## src/rtl/core_sequencer.sv

```systemverilog
// rtl/core_sequencer.sv - multi-cycle RV32I control sequencer (FETCH/DECODE/EXEC/MEM/WB)
//
// Ports:
//   clk, rst            core clock, synchronous active-high reset
//   run                 execute enable, sampled in IDLE and on the retire cycle
//   imem_req/imem_ack   instruction fetch handshake; ir_we latches the instruction
//   opcode              instr[6:0], consumed in DECODE only
//   branch_taken        ALU compare result, consumed in EXEC for branches
//   alu_src_sel         ALU B mux: 0 = rs2, 1 = immediate
//   dmem_req/dmem_we/dmem_ack  data memory handshake (dmem_we: 1 = store)
//   pc_we, pc_sel       PC update strobe and source (0 = pc+4, 1 = target)
//   rf_we, wb_sel       register write strobe and source (00 ALU, 01 mem, 10 pc+4)
//   state               current FSM state
//   retired, instret    retire pulse and wrapping retired-instruction count
//   halted, fault       terminal state flags
module core_sequencer #(
    parameter int CPU_WIDTH = 32,
    parameter int TIMEOUT   = 255
) (
    input  logic                 clk,
    input  logic                 rst,
    input  logic                 run,
    output logic                 imem_req,
    input  logic                 imem_ack,
    output logic                 ir_we,
    input  logic [6:0]           opcode,
    input  logic                 branch_taken,
    output logic                 alu_src_sel,
    output logic                 dmem_req,
    output logic                 dmem_we,
    input  logic                 dmem_ack,
    output logic                 pc_we,
    output logic                 pc_sel,
    output logic                 rf_we,
    output logic [1:0]           wb_sel,
    output logic [2:0]           state,
    output logic                 retired,
    output logic [CPU_WIDTH-1:0] instret,
    output logic                 halted,
    output logic                 fault
);

    typedef enum logic [2:0] {
        S_IDLE   = 3'd0,
        S_FETCH  = 3'd1,
        S_DECODE = 3'd2,
        S_EXEC   = 3'd3,
        S_MEM    = 3'd4,
        S_WB     = 3'd5,
        S_HALT   = 3'd6,
        S_FAULT  = 3'd7
    } state_t;

    typedef enum logic [3:0] {
        C_NONE, C_LUI, C_AUIPC, C_JAL, C_JALR, C_OPIMM, C_OP, C_LOAD, C_STORE, C_BRANCH
    } class_t;

    localparam bit          TO_EN   = (TIMEOUT > 0);
    localparam logic [31:0] TO_LAST = (TIMEOUT > 0) ? 32'(TIMEOUT - 1) : 32'd0;

    state_t                 st;
    state_t                 boundary;
    class_t                 cls;
    class_t                 dec_cls;
    logic                   dec_known;
    logic                   dec_sys;
    logic [31:0]            wait_cnt;
    logic [CPU_WIDTH-1:0]   count;
    logic                   is_branch, is_load, is_store, is_link, is_imm;
    logic                   in_body;
    logic                   retire;
    logic                   timed_out;

    always_comb begin
        dec_cls   = C_NONE;
        dec_known = 1'b1;
        dec_sys   = 1'b0;
        case (opcode)
            7'b0110111: dec_cls = C_LUI;
            7'b0010111: dec_cls = C_AUIPC;
            7'b1101111: dec_cls = C_JAL;
            7'b1100111: dec_cls = C_JALR;
            7'b0010011: dec_cls = C_OPIMM;
            7'b0110011: dec_cls = C_OP;
            7'b0000011: dec_cls = C_LOAD;
            7'b0100011: dec_cls = C_STORE;
            7'b1100011: dec_cls = C_BRANCH;
            7'b1110011: dec_sys = 1'b1;
            default:    dec_known = 1'b0;
        endcase
    end

    assign is_branch = (cls == C_BRANCH);
    assign is_load   = (cls == C_LOAD);
    assign is_store  = (cls == C_STORE);
    assign is_link   = (cls == C_JAL) || (cls == C_JALR);
    assign is_imm    = (cls == C_OPIMM) || (cls == C_LOAD) || (cls == C_STORE) ||
                       (cls == C_JALR)  || (cls == C_LUI)  || (cls == C_AUIPC);
    assign in_body   = (st == S_EXEC) || (st == S_MEM) || (st == S_WB);

    // The three places an instruction can finish: a branch in EXEC, an acked
    // store in MEM, or any write-back.
    assign retire    = ((st == S_EXEC) && is_branch) ||
                       ((st == S_MEM) && is_store && dmem_ack) ||
                       (st == S_WB);

    // run is only looked at on instruction boundaries.
    assign boundary  = run ? S_FETCH : S_IDLE;

    // wait_cnt counts request cycles already spent without ack; the cycle
    // that would make it reach TIMEOUT faults unless ack arrives in it.
    assign timed_out = TO_EN && (wait_cnt == TO_LAST);

    always_ff @(posedge clk) begin
        if (rst) begin
            st       <= S_IDLE;
            cls      <= C_NONE;
            count    <= '0;
            wait_cnt <= '0;
        end else begin
            if (retire) begin
                count <= count + CPU_WIDTH'(1);
            end
            case (st)
                S_IDLE: begin
                    if (run) begin
                        st       <= S_FETCH;
                        wait_cnt <= '0;
                    end
                end
                S_FETCH: begin
                    if (imem_ack) begin
                        st <= S_DECODE;
                    end else if (timed_out) begin
                        st <= S_FAULT;
                    end else begin
                        wait_cnt <= wait_cnt + 32'd1;
                    end
                end
                S_DECODE: begin
                    cls <= dec_cls;
                    if (dec_sys) begin
                        st <= S_HALT;
                    end else if (!dec_known) begin
                        st <= S_FAULT;
                    end else begin
                        st <= S_EXEC;
                    end
                end
                S_EXEC: begin
                    if (is_branch) begin
                        st       <= boundary;
                        wait_cnt <= '0;
                    end else if (is_load || is_store) begin
                        st       <= S_MEM;
                        wait_cnt <= '0;
                    end else begin
                        st <= S_WB;
                    end
                end
                S_MEM: begin
                    if (dmem_ack) begin
                        if (is_store) begin
                            st       <= boundary;
                            wait_cnt <= '0;
                        end else begin
                            st <= S_WB;
                        end
                    end else if (timed_out) begin
                        st <= S_FAULT;
                    end else begin
                        wait_cnt <= wait_cnt + 32'd1;
                    end
                end
                S_WB: begin
                    st       <= boundary;
                    wait_cnt <= '0;
                end
                default: begin
                    st <= st;
                end
            endcase
        end
    end

    assign imem_req    = (st == S_FETCH);
    assign ir_we       = (st == S_FETCH) && imem_ack;
    assign dmem_req    = (st == S_MEM);
    assign dmem_we     = (st == S_MEM) && is_store;
    assign alu_src_sel = in_body && is_imm;
    assign pc_we       = retire;
    assign retired     = retire;
    assign rf_we       = (st == S_WB);
    assign pc_sel      = ((st == S_EXEC) && is_branch && branch_taken) ||
                         ((st == S_WB) && is_link);
    assign wb_sel      = (st != S_WB) ? 2'b00 :
                         is_load      ? 2'b01 :
                         is_link      ? 2'b10 : 2'b00;
    assign state       = st;
    assign instret     = count;
    assign halted      = (st == S_HALT);
    assign fault       = (st == S_FAULT);

endmodule

```

## config.mk

```make
export PLATFORM = asap7
export DESIGN_NAME = core_sequencer
export DESIGN_NICKNAME = d
export VERILOG_FILES = /design/src/rtl/core_sequencer.sv
export SDC_FILE = /design/constraint.sdc
export NUM_CORES = 1
export LEC_CHECK = 0
export ABC_AREA = 1
export BUFFER_PORTS_ARGS = -buffer_cell BUFx2_ASAP7_75t_R
export CAP_MARGIN = 20
export CORE_MARGIN = 1.2
export CORE_UTILIZATION = 40
export CORNER = TC
export DETAILED_ROUTE_END_ITERATION = 6
export PLACE_DENSITY = 0.65
export SKIP_CTS_REPAIR_TIMING = 1
export SLEW_MARGIN = 5
export SYNTH_ARGS = -nofsm -noshare
export SYNTH_HDL_FRONTEND = slang
export SYNTH_SLANG_ARGS = --single-unit
export TNS_END_PERCENT = 10
```

## constraint.sdc

```tcl
# times in ps, capacitances in fF
create_clock -name clk -period 500 [get_ports clk]
set_input_delay 100 -clock clk [delete_from_list [all_inputs] [get_ports clk]]
set_output_delay 100 -clock clk [all_outputs]
set_load 0.5 [all_outputs]
```

==> results of run 1 <==
==> cell usage in the layout (no fill, tap or decap) <==
master,Yosys,final
NOR3x1,16,16
NOR2x2,2,2
NOR2x1,117,117
AOI21x1,34,34
XNOR2x2,1,1
AND3x2,6,6
OA21x2,12,12
OA211x2,3,3
DFFHQNx1,71,71
NAND2x2,3,3
AOI221x1,3,3
BUFx24,0,1
AO22x1,1,1
OA22x2,1,1
AND4x1,5,5
AND3x1,41,41
AOI22x1,2,2
AO21x1,24,24
AO32x1,1,1
BUFx2,8,60
OR4x1,2,2
BUFx10,0,2
INVx3,3,4
NAND2x1,92,92
AND2x2,41,41
OR2x2,4,4
AND3x4,1,1
OAI21x1,31,31
NAND3x1,20,20
OR3x1,4,4
INVx6,1,1
INVx1,90,90
BUFx4,0,9
BUFx3,4,6
BUFx4f,0,1
AOI211x1,3,3
==> stage by stage <==
step | hold slack [ps] | instances | cell area, um2
2_1_floorplan | 55.60 | 654 | 74.47
3_3_place_gp | 57.97 | 799 | 80.16
3_5_place_dp | 59.55 | 799 | 80.16
4_1_cts | 59.51 | 813 | 82.11
5_1_grt | 62.78 | 813 | 82.11
6_report | 58.37 | 813 | 82.11
==> flip-flops by register name, summed over array words and instances, names as in the netlist <==
signal / flops
instret: 32
wait_cnt: 32
cls: 4
state: 3
==> per-layer routing <==
layer	wire length, um	vias up
M1	-	2201
M2	588	2836
M3	708	212
M4	89	47
M5	40	0
M6	0	0
M7	0	-
==> worst max-delay path: stages, from the launching register on <==
cell      delay, ps
DFFHQNx1         96
INVx3            29
AND3x1           43
AOI21x1          16
NAND2x1          47
BUFx2            34
==> where the power goes <==
group	total, W	switching, W	internal (W)	leakage (nW)
Sequential	0.000199	0.0000179	0.000182	15.6
Combinational	0.000195	0.000133	0.0000618	53.0
Clock	0.000134	0.0000605	0.0000733	2.62
==> cells by family after synthesis <==
logic type	count (synthesis)	share of synthesized area, %
and+or+nand+nor	354	45.91
buffers and inverters	113	8.516
xor gates and xnor gates	1	0.2153
DFF	71	27.80
AOI/OAI and AO/OA	115	17.56
==> synth_stat cells <==
cell	n	area, um2
AND2x2	41	3.587
AND3x1	41	3.587
AND3x2	6	0.6124
AND3x4	1	0.2041
AND4x1	5	0.5103
AO21x1	24	2.100
AO22x1	1	0.1312
AO32x1	1	0.1166
AOI211x1	3	0.5249
AOI21x1	34	3.966
AOI221x1	3	0.6124
AOI22x1	2	0.2916
BUFx12f	1	0.2624
BUFx2	8	0.5832
BUFx3	4	0.3499
BUFx6f	6	0.8748
DFFHQNx1	71	20.70
INVx1	90	3.937
INVx3	3	0.2187
INVx6	1	0.1166
NAND2x1	92	8.048
NAND2x2	3	0.4374
NAND3x1	20	3.208
NOR2x1	117	10.24
NOR2x2	2	0.2916
NOR3x1	16	2.566
OA211x2	3	0.3499
OA21x2	12	1.225
OA22x2	1	0.1458
OAI21x1	31	3.616
OR2x2	4	0.3499
OR3x1	4	0.3499
OR4x1	2	0.2041
XNOR2x2	1	0.1604
==> final cells by class <==
type | count | area [um2]
clock inverters | 1 | 0.07290
repair buffers | 66 | 4.899
flip-flops and latches | 71 | 20.70
clock buffers | 13 | 1.881
inverters | 94 | 4.272
well taps | 98 | 2.858
multi-input cells | 470 | 47.43
fillers | 957 | 97.20
==> worst min-delay path by stage <==
stage	from	end	slack [ps]	depth (start not counted)
CTS	instret[3]$_SDFFE_PP0P_	instret[3]$_SDFFE_PP0P_	60	1
global placement	instret[3]$_SDFFE_PP0P_	instret[3]$_SDFFE_PP0P_	58	1
floorplan	instret[3]$_SDFFE_PP0P_	instret[3]$_SDFFE_PP0P_	56	1
finish	instret[3]$_SDFFE_PP0P_	instret[3]$_SDFFE_PP0P_	58	1
global route	instret[3]$_SDFFE_PP0P_	instret[3]$_SDFFE_PP0P_	63	1
detailed placement	instret[3]$_SDFFE_PP0P_	instret[3]$_SDFFE_PP0P_	60	1
==> flow_summary_export.csv, run 1 <==
group,metric,value,unit
cts,clk_latency,65,ps
global_routing,grt.overflow.total,0,
worst_setup_path,worstSetupPathType,"flip-flop to primary output",
timing,fin_crit,433.6,ps
global_routing,grt_start_max_net_pins,26,
global_routing,grt_pass1_vias,5034,
global_routing,use_m2,15.54,%
drt,wirelength,1.426,mm
drt,first_pass_iters,3,
final_layout,drive_gt1_share,22.10,%
worst_setup_path,worstPathRequired,400,ps
timing,max_freq,2306,MHz
cts,cts_root_buf,"BUFx4",
placement,dp_hpwl,1.125,mm
logic_synthesis,synth.yosys.warnings,1,
global_routing,grt-busiest-layer,"M2",
power,ir_drop,2.115,mV
timing,max_slew.worst_pin.slew,218.7,ps
floorplanning,die_area,257.4,um2
logic_synthesis,synth_cells,654,
power,powerDensity,6434,nW/um2
global_routing,m4_usage,1.612,%
worst_setup_path,timing.rr.end,"wait_cnt[6]$_SDFFE_PP0P_",
logic_synthesis,ys_seq_area_share,27.80,%
drt,drt_iter0_markers,61,
worst_setup_path,endpoint_kind,"primary output",
placement,dp_slack,78.34,ps
drt,via_per_inst,6.514,
timing,grt_setup_unrepaired,"false",
worst_setup_path,critical_path.endpoint,"pc_we",
worst_setup_path,crit_arrival,334,ps
placement,io_buffers,60,
floorplanning,die_width,16.05,um
worst_setup_path,rr_worst_depth,9,
final_layout,diodes,0,
cts,clk_pin_slew,25,ps
status,outcome,"finished clean",
logic_synthesis,ys_types,34,
global_routing,use_m3,13.81,%
placement,gp_congestion,0.5565,
final_layout,syn_to_final_growth,10.26,%
drt,postRouteAntennaNets,0,
timing,min_period_over_period,86.73,%
logic_synthesis,ys_seq_elements,71,
power,finalPower,0.0005283,W
floorplanning,initial_core_util,41.53,%
floorplanning,row_count,49,
drt,drc_errors,0,
timing,maxSlewHeadroom,31.67,%
timing,tns,0,ps
worst_hold_path,hp-class,"flip-flop to flip-flop",
cts,tritoncts,"built",
worst_setup_path,crit_fanout,9,
cts,clk_path_buf_depth,2,
floorplanning,ios,61,
logic_synthesis,postSynthAreaPerCell,0.1139,um2
worst_setup_path,startpoint_type,"flip-flop",
worst_setup_path,crit_start,"state[2]$_SDFFE_PP0P_",
global_routing,grt_usage,6.817,%
worst_setup_path,reg2reg_setup_slack,85,ps
worst_setup_path,timing.rr.start,"state[0]$_SDFFE_PP0P_",
cts,cts_made_buffers,9,
timing,fin_worst_skew,5.536,ps
drt,num_vias,5296,
cts,cts_num_sinks,71,
floorplanning,chipHeight,16.05,um
drt,wl_per_cell,1.754,um
power,power.leakage,71.18,nW
timing,hold_viol,0,
timing,setup_ws,66.37,ps
logic_synthesis,syn_nets,667,
global_routing,grt_pass1_wl,2.348,mm
cts,htreeDepth,3,
logic_synthesis,syn_area,74.48,um2
floorplanning,fp.coreArea,179.3,um2
flow_run,cap_violations,0,
timing,setup_viol,0,
timing,finalMaxSlewViolations,0,
final_layout,utilization,45.79,%
final_layout,nets,725,
No activity file was read; power rests on OpenSTA's default activity.
==> inputs of run 2 (changes only) <==
Settings changed: BUFFER_PORTS_ARGS -buffer_cell BUFx2_ASAP7_75t_R to not set, DONT_BUFFER_PORTS set to 1, PLACE_DENSITY 0.65 to 0.62, SKIP_LAST_GASP set to 1.
==> run 2 against run 1 <==
  * Hold slack lost 26 ps
  * Sequential power is essentially flat
  * Sequential cell count is the same
  * Clock power shrank 6%
  * Core utilization shrank 2.6 points
  * Power shrank 3.3%
  * Final area shrank 5.6%
  * Combinational power shrank 5%
  * Critical endpoint is now retired
  * Largest cell class unchanged
  * Largest power group unchanged
==> flow_summary_export.csv, run 2 (synthesized netlist as in run 1, its figures left out) <==
group,metric,value,unit
power,clockPowerShare,24.6,%
final_layout,layout_common_cells,"NOR2x1, NAND2x1, INVx1",
drt,m2Wirelength,571,um
global_routing,grt_pass1_wl,2.344,mm
timing,maxSlewHeadroom,34.29,%
floorplanning,initial_core_util,41.53,%
worst_setup_path,startpoint_type,"flip-flop",
final_layout,final_common_cell,"NOR2x1",
final_layout,syn_to_final_growth,4.032,%
timing,fin_worst_skew,5.207,ps
worst_setup_path,cp.buffers_inverters,1,
power,ir_drop,1.962,mV
placement,dpl_cell_area,75.64,um2
worst_setup_path,crit_fanout,14,
power,finalPower,0.0005107,W
floorplanning,ios,61,
worst_setup_path,worstPathCellList,"INVx3, AND3x1, AOI21x1, NAND2x1",
placement,dp_hpwl,1.136,mm
global_routing,grt_start_max_net_pins,27,
drt,drc_errors,0,
worst_setup_path,crit_family,"simple AND/OR/NAND/NOR gates",
floorplanning,chipHeight,16.05,um
final_layout,drive_gt1_share,14.70,%
final_layout,fillers,950,
power,p_sw_share,40.61,%
global_routing,grt_usage,6.854,%
power,comb_power_share,36.3,%
cts,clk_latency,64,ps
global_routing,grt_pass1_vias,4911,
timing,setup_viol,0,
drt,drt_iter0_markers,94,
drt,wl_per_cell,1.897,um
floorplanning,fp.coreArea,179.3,um2
power,switchingPower,0.0002074,W
worst_setup_path,cp_slowest_cell,"DFFHQNx1",
floorplanning,die_width,16.05,um
drt,wl_m4,113,um
final_layout,nets,662,
final_layout,utilization,43.21,%
timing,fin_crit,418.0,ps
cts,cts_num_sinks,71,
cts,tritoncts,"built",
power,powerDensity,6591,nW/um2
cts,cts_root_buf,"BUFx4",
cts,clk_path_buf_depth,2,
timing,max_slew.worst_pin.slew,210.3,ps
floorplanning,row_count,49,
placement,io_buffers,0,
power,pwr-share-seq,39.0,%
status,outcome,"finished clean",
power,p_int,0.0003032,W
timing,grt_setup_unrepaired,"false",
worst_setup_path,endpoint_kind,"primary output",
drt,routed-wl-m3,695,um
timing,finalMaxSlewViolations,0,
drt,via_per_inst,6.734,
power,power.leakage,63.68,nW
global_routing,grt.overflow.total,0,
worst_setup_path,crit_arrival,318,ps
worst_setup_path,worstPathRequired,400,ps
floorplanning,die_area,257.4,um2
drt,first_pass_iters,4,
drt,wirelength,1.425,mm
placement,gp_congestion,0.5533,
drt,postRouteAntennaNets,0,
timing,max_freq,2392,MHz
worst_setup_path,worstSetupPathType,"flip-flop to primary output",
worst_setup_path,max_stage_delay,94,ps
cts,cts_made_buffers,9,
final_layout,register_area,20.70,um2
placement,dp_slack,89.11,ps
flow_run,cap_violations,0,
cts,clk_pin_slew,25,ps
final_layout,post-route-cell-area,77.48,um2
worst_hold_path,hp-class,"input port to flip-flop",
timing,tns,0,ps
timing,setup_ws,81.96,ps
timing,min_period_over_period,83.61,%
drt,num_vias,5057,
timing,hold_viol,0,
final_layout,multiInputGateArea,47.43,um2
cts,htreeDepth,3,
final_layout,diodes,0,
## run 2: cell types whose count changed in the layout (fill, tap and decap cells not counted)
cell,before,now
BUFx3,6,1
BUFx24,1,0
BUFx2,60,0
BUFx10,2,3
BUFx4f,1,2
BUFx6f,0,2
## run 2: final timing paths
kind | startpoint | endpoint | slack (ps) | cells after the start
worst max-delay path | state[2]$_SDFFE_PP0P_ | retired | 82 | 4
worst min-delay path | rst | instret[6]$_SDFFE_PP0P_ | 33 | 1
worst max register to register | state[0]$_SDFFE_PP0P_ | wait_cnt[23]$_SDFFE_PP0P_ | 87 | 8
worst min register to register | instret[3]$_SDFFE_PP0P_ | instret[3]$_SDFFE_PP0P_ | 59 | 1
## run 2: through the flow
step                instances  hold WS (ps)
floorplan                 654         55.60
global placement          736         58.44
detailed placement        736         60.24
CTS                       751         29.63
global route              751         27.81
finish                    751         32.70
## run 2: final cells by class
class                           instances  area share (%)
Inverter                               94           5.514
Sequential cell                        71           26.72
Timing Repair Buffer                    3          0.4893
Clock inverter                          1         0.09409
Tap cell                               98           3.688
Multi-Input combinational cell        470           61.22
Clock buffer                           14           2.277
## run 2: worst register-to-register path: cells and delay by family (launching register included)
kind	cells	stage delay (ps)
and+or+nand+nor	4	148
DFF	1	92
AOI/OAI and AO/OA	2	91
buffers and inverters	2	69
## run 2: power by group through the flow
stage                     clock network, W  logic, W  registers [W]
after floorplan                          0  0.000201       0.000195
after global placement                   0  0.000185       0.000206
after detailed placement                 0  0.000186       0.000207
after CTS                         0.000128  0.000187       0.000199
after global routing              0.000134  0.000196       0.000200
final                             0.000126  0.000186       0.000199
## run 2: routing by layer
metal | vias up | GRT usage [%] | share of wire (%)
M1 | 2076 | - | -
M2 | 2739 | 14.58 | 40
M3 | 195 | 14.14 | 49
M4 | 47 | 2.470 | 7.9
M5 | 0 | 1.988 | 3.1
M6 | 0 | 0 | 0
M7 | - | 0 | 0
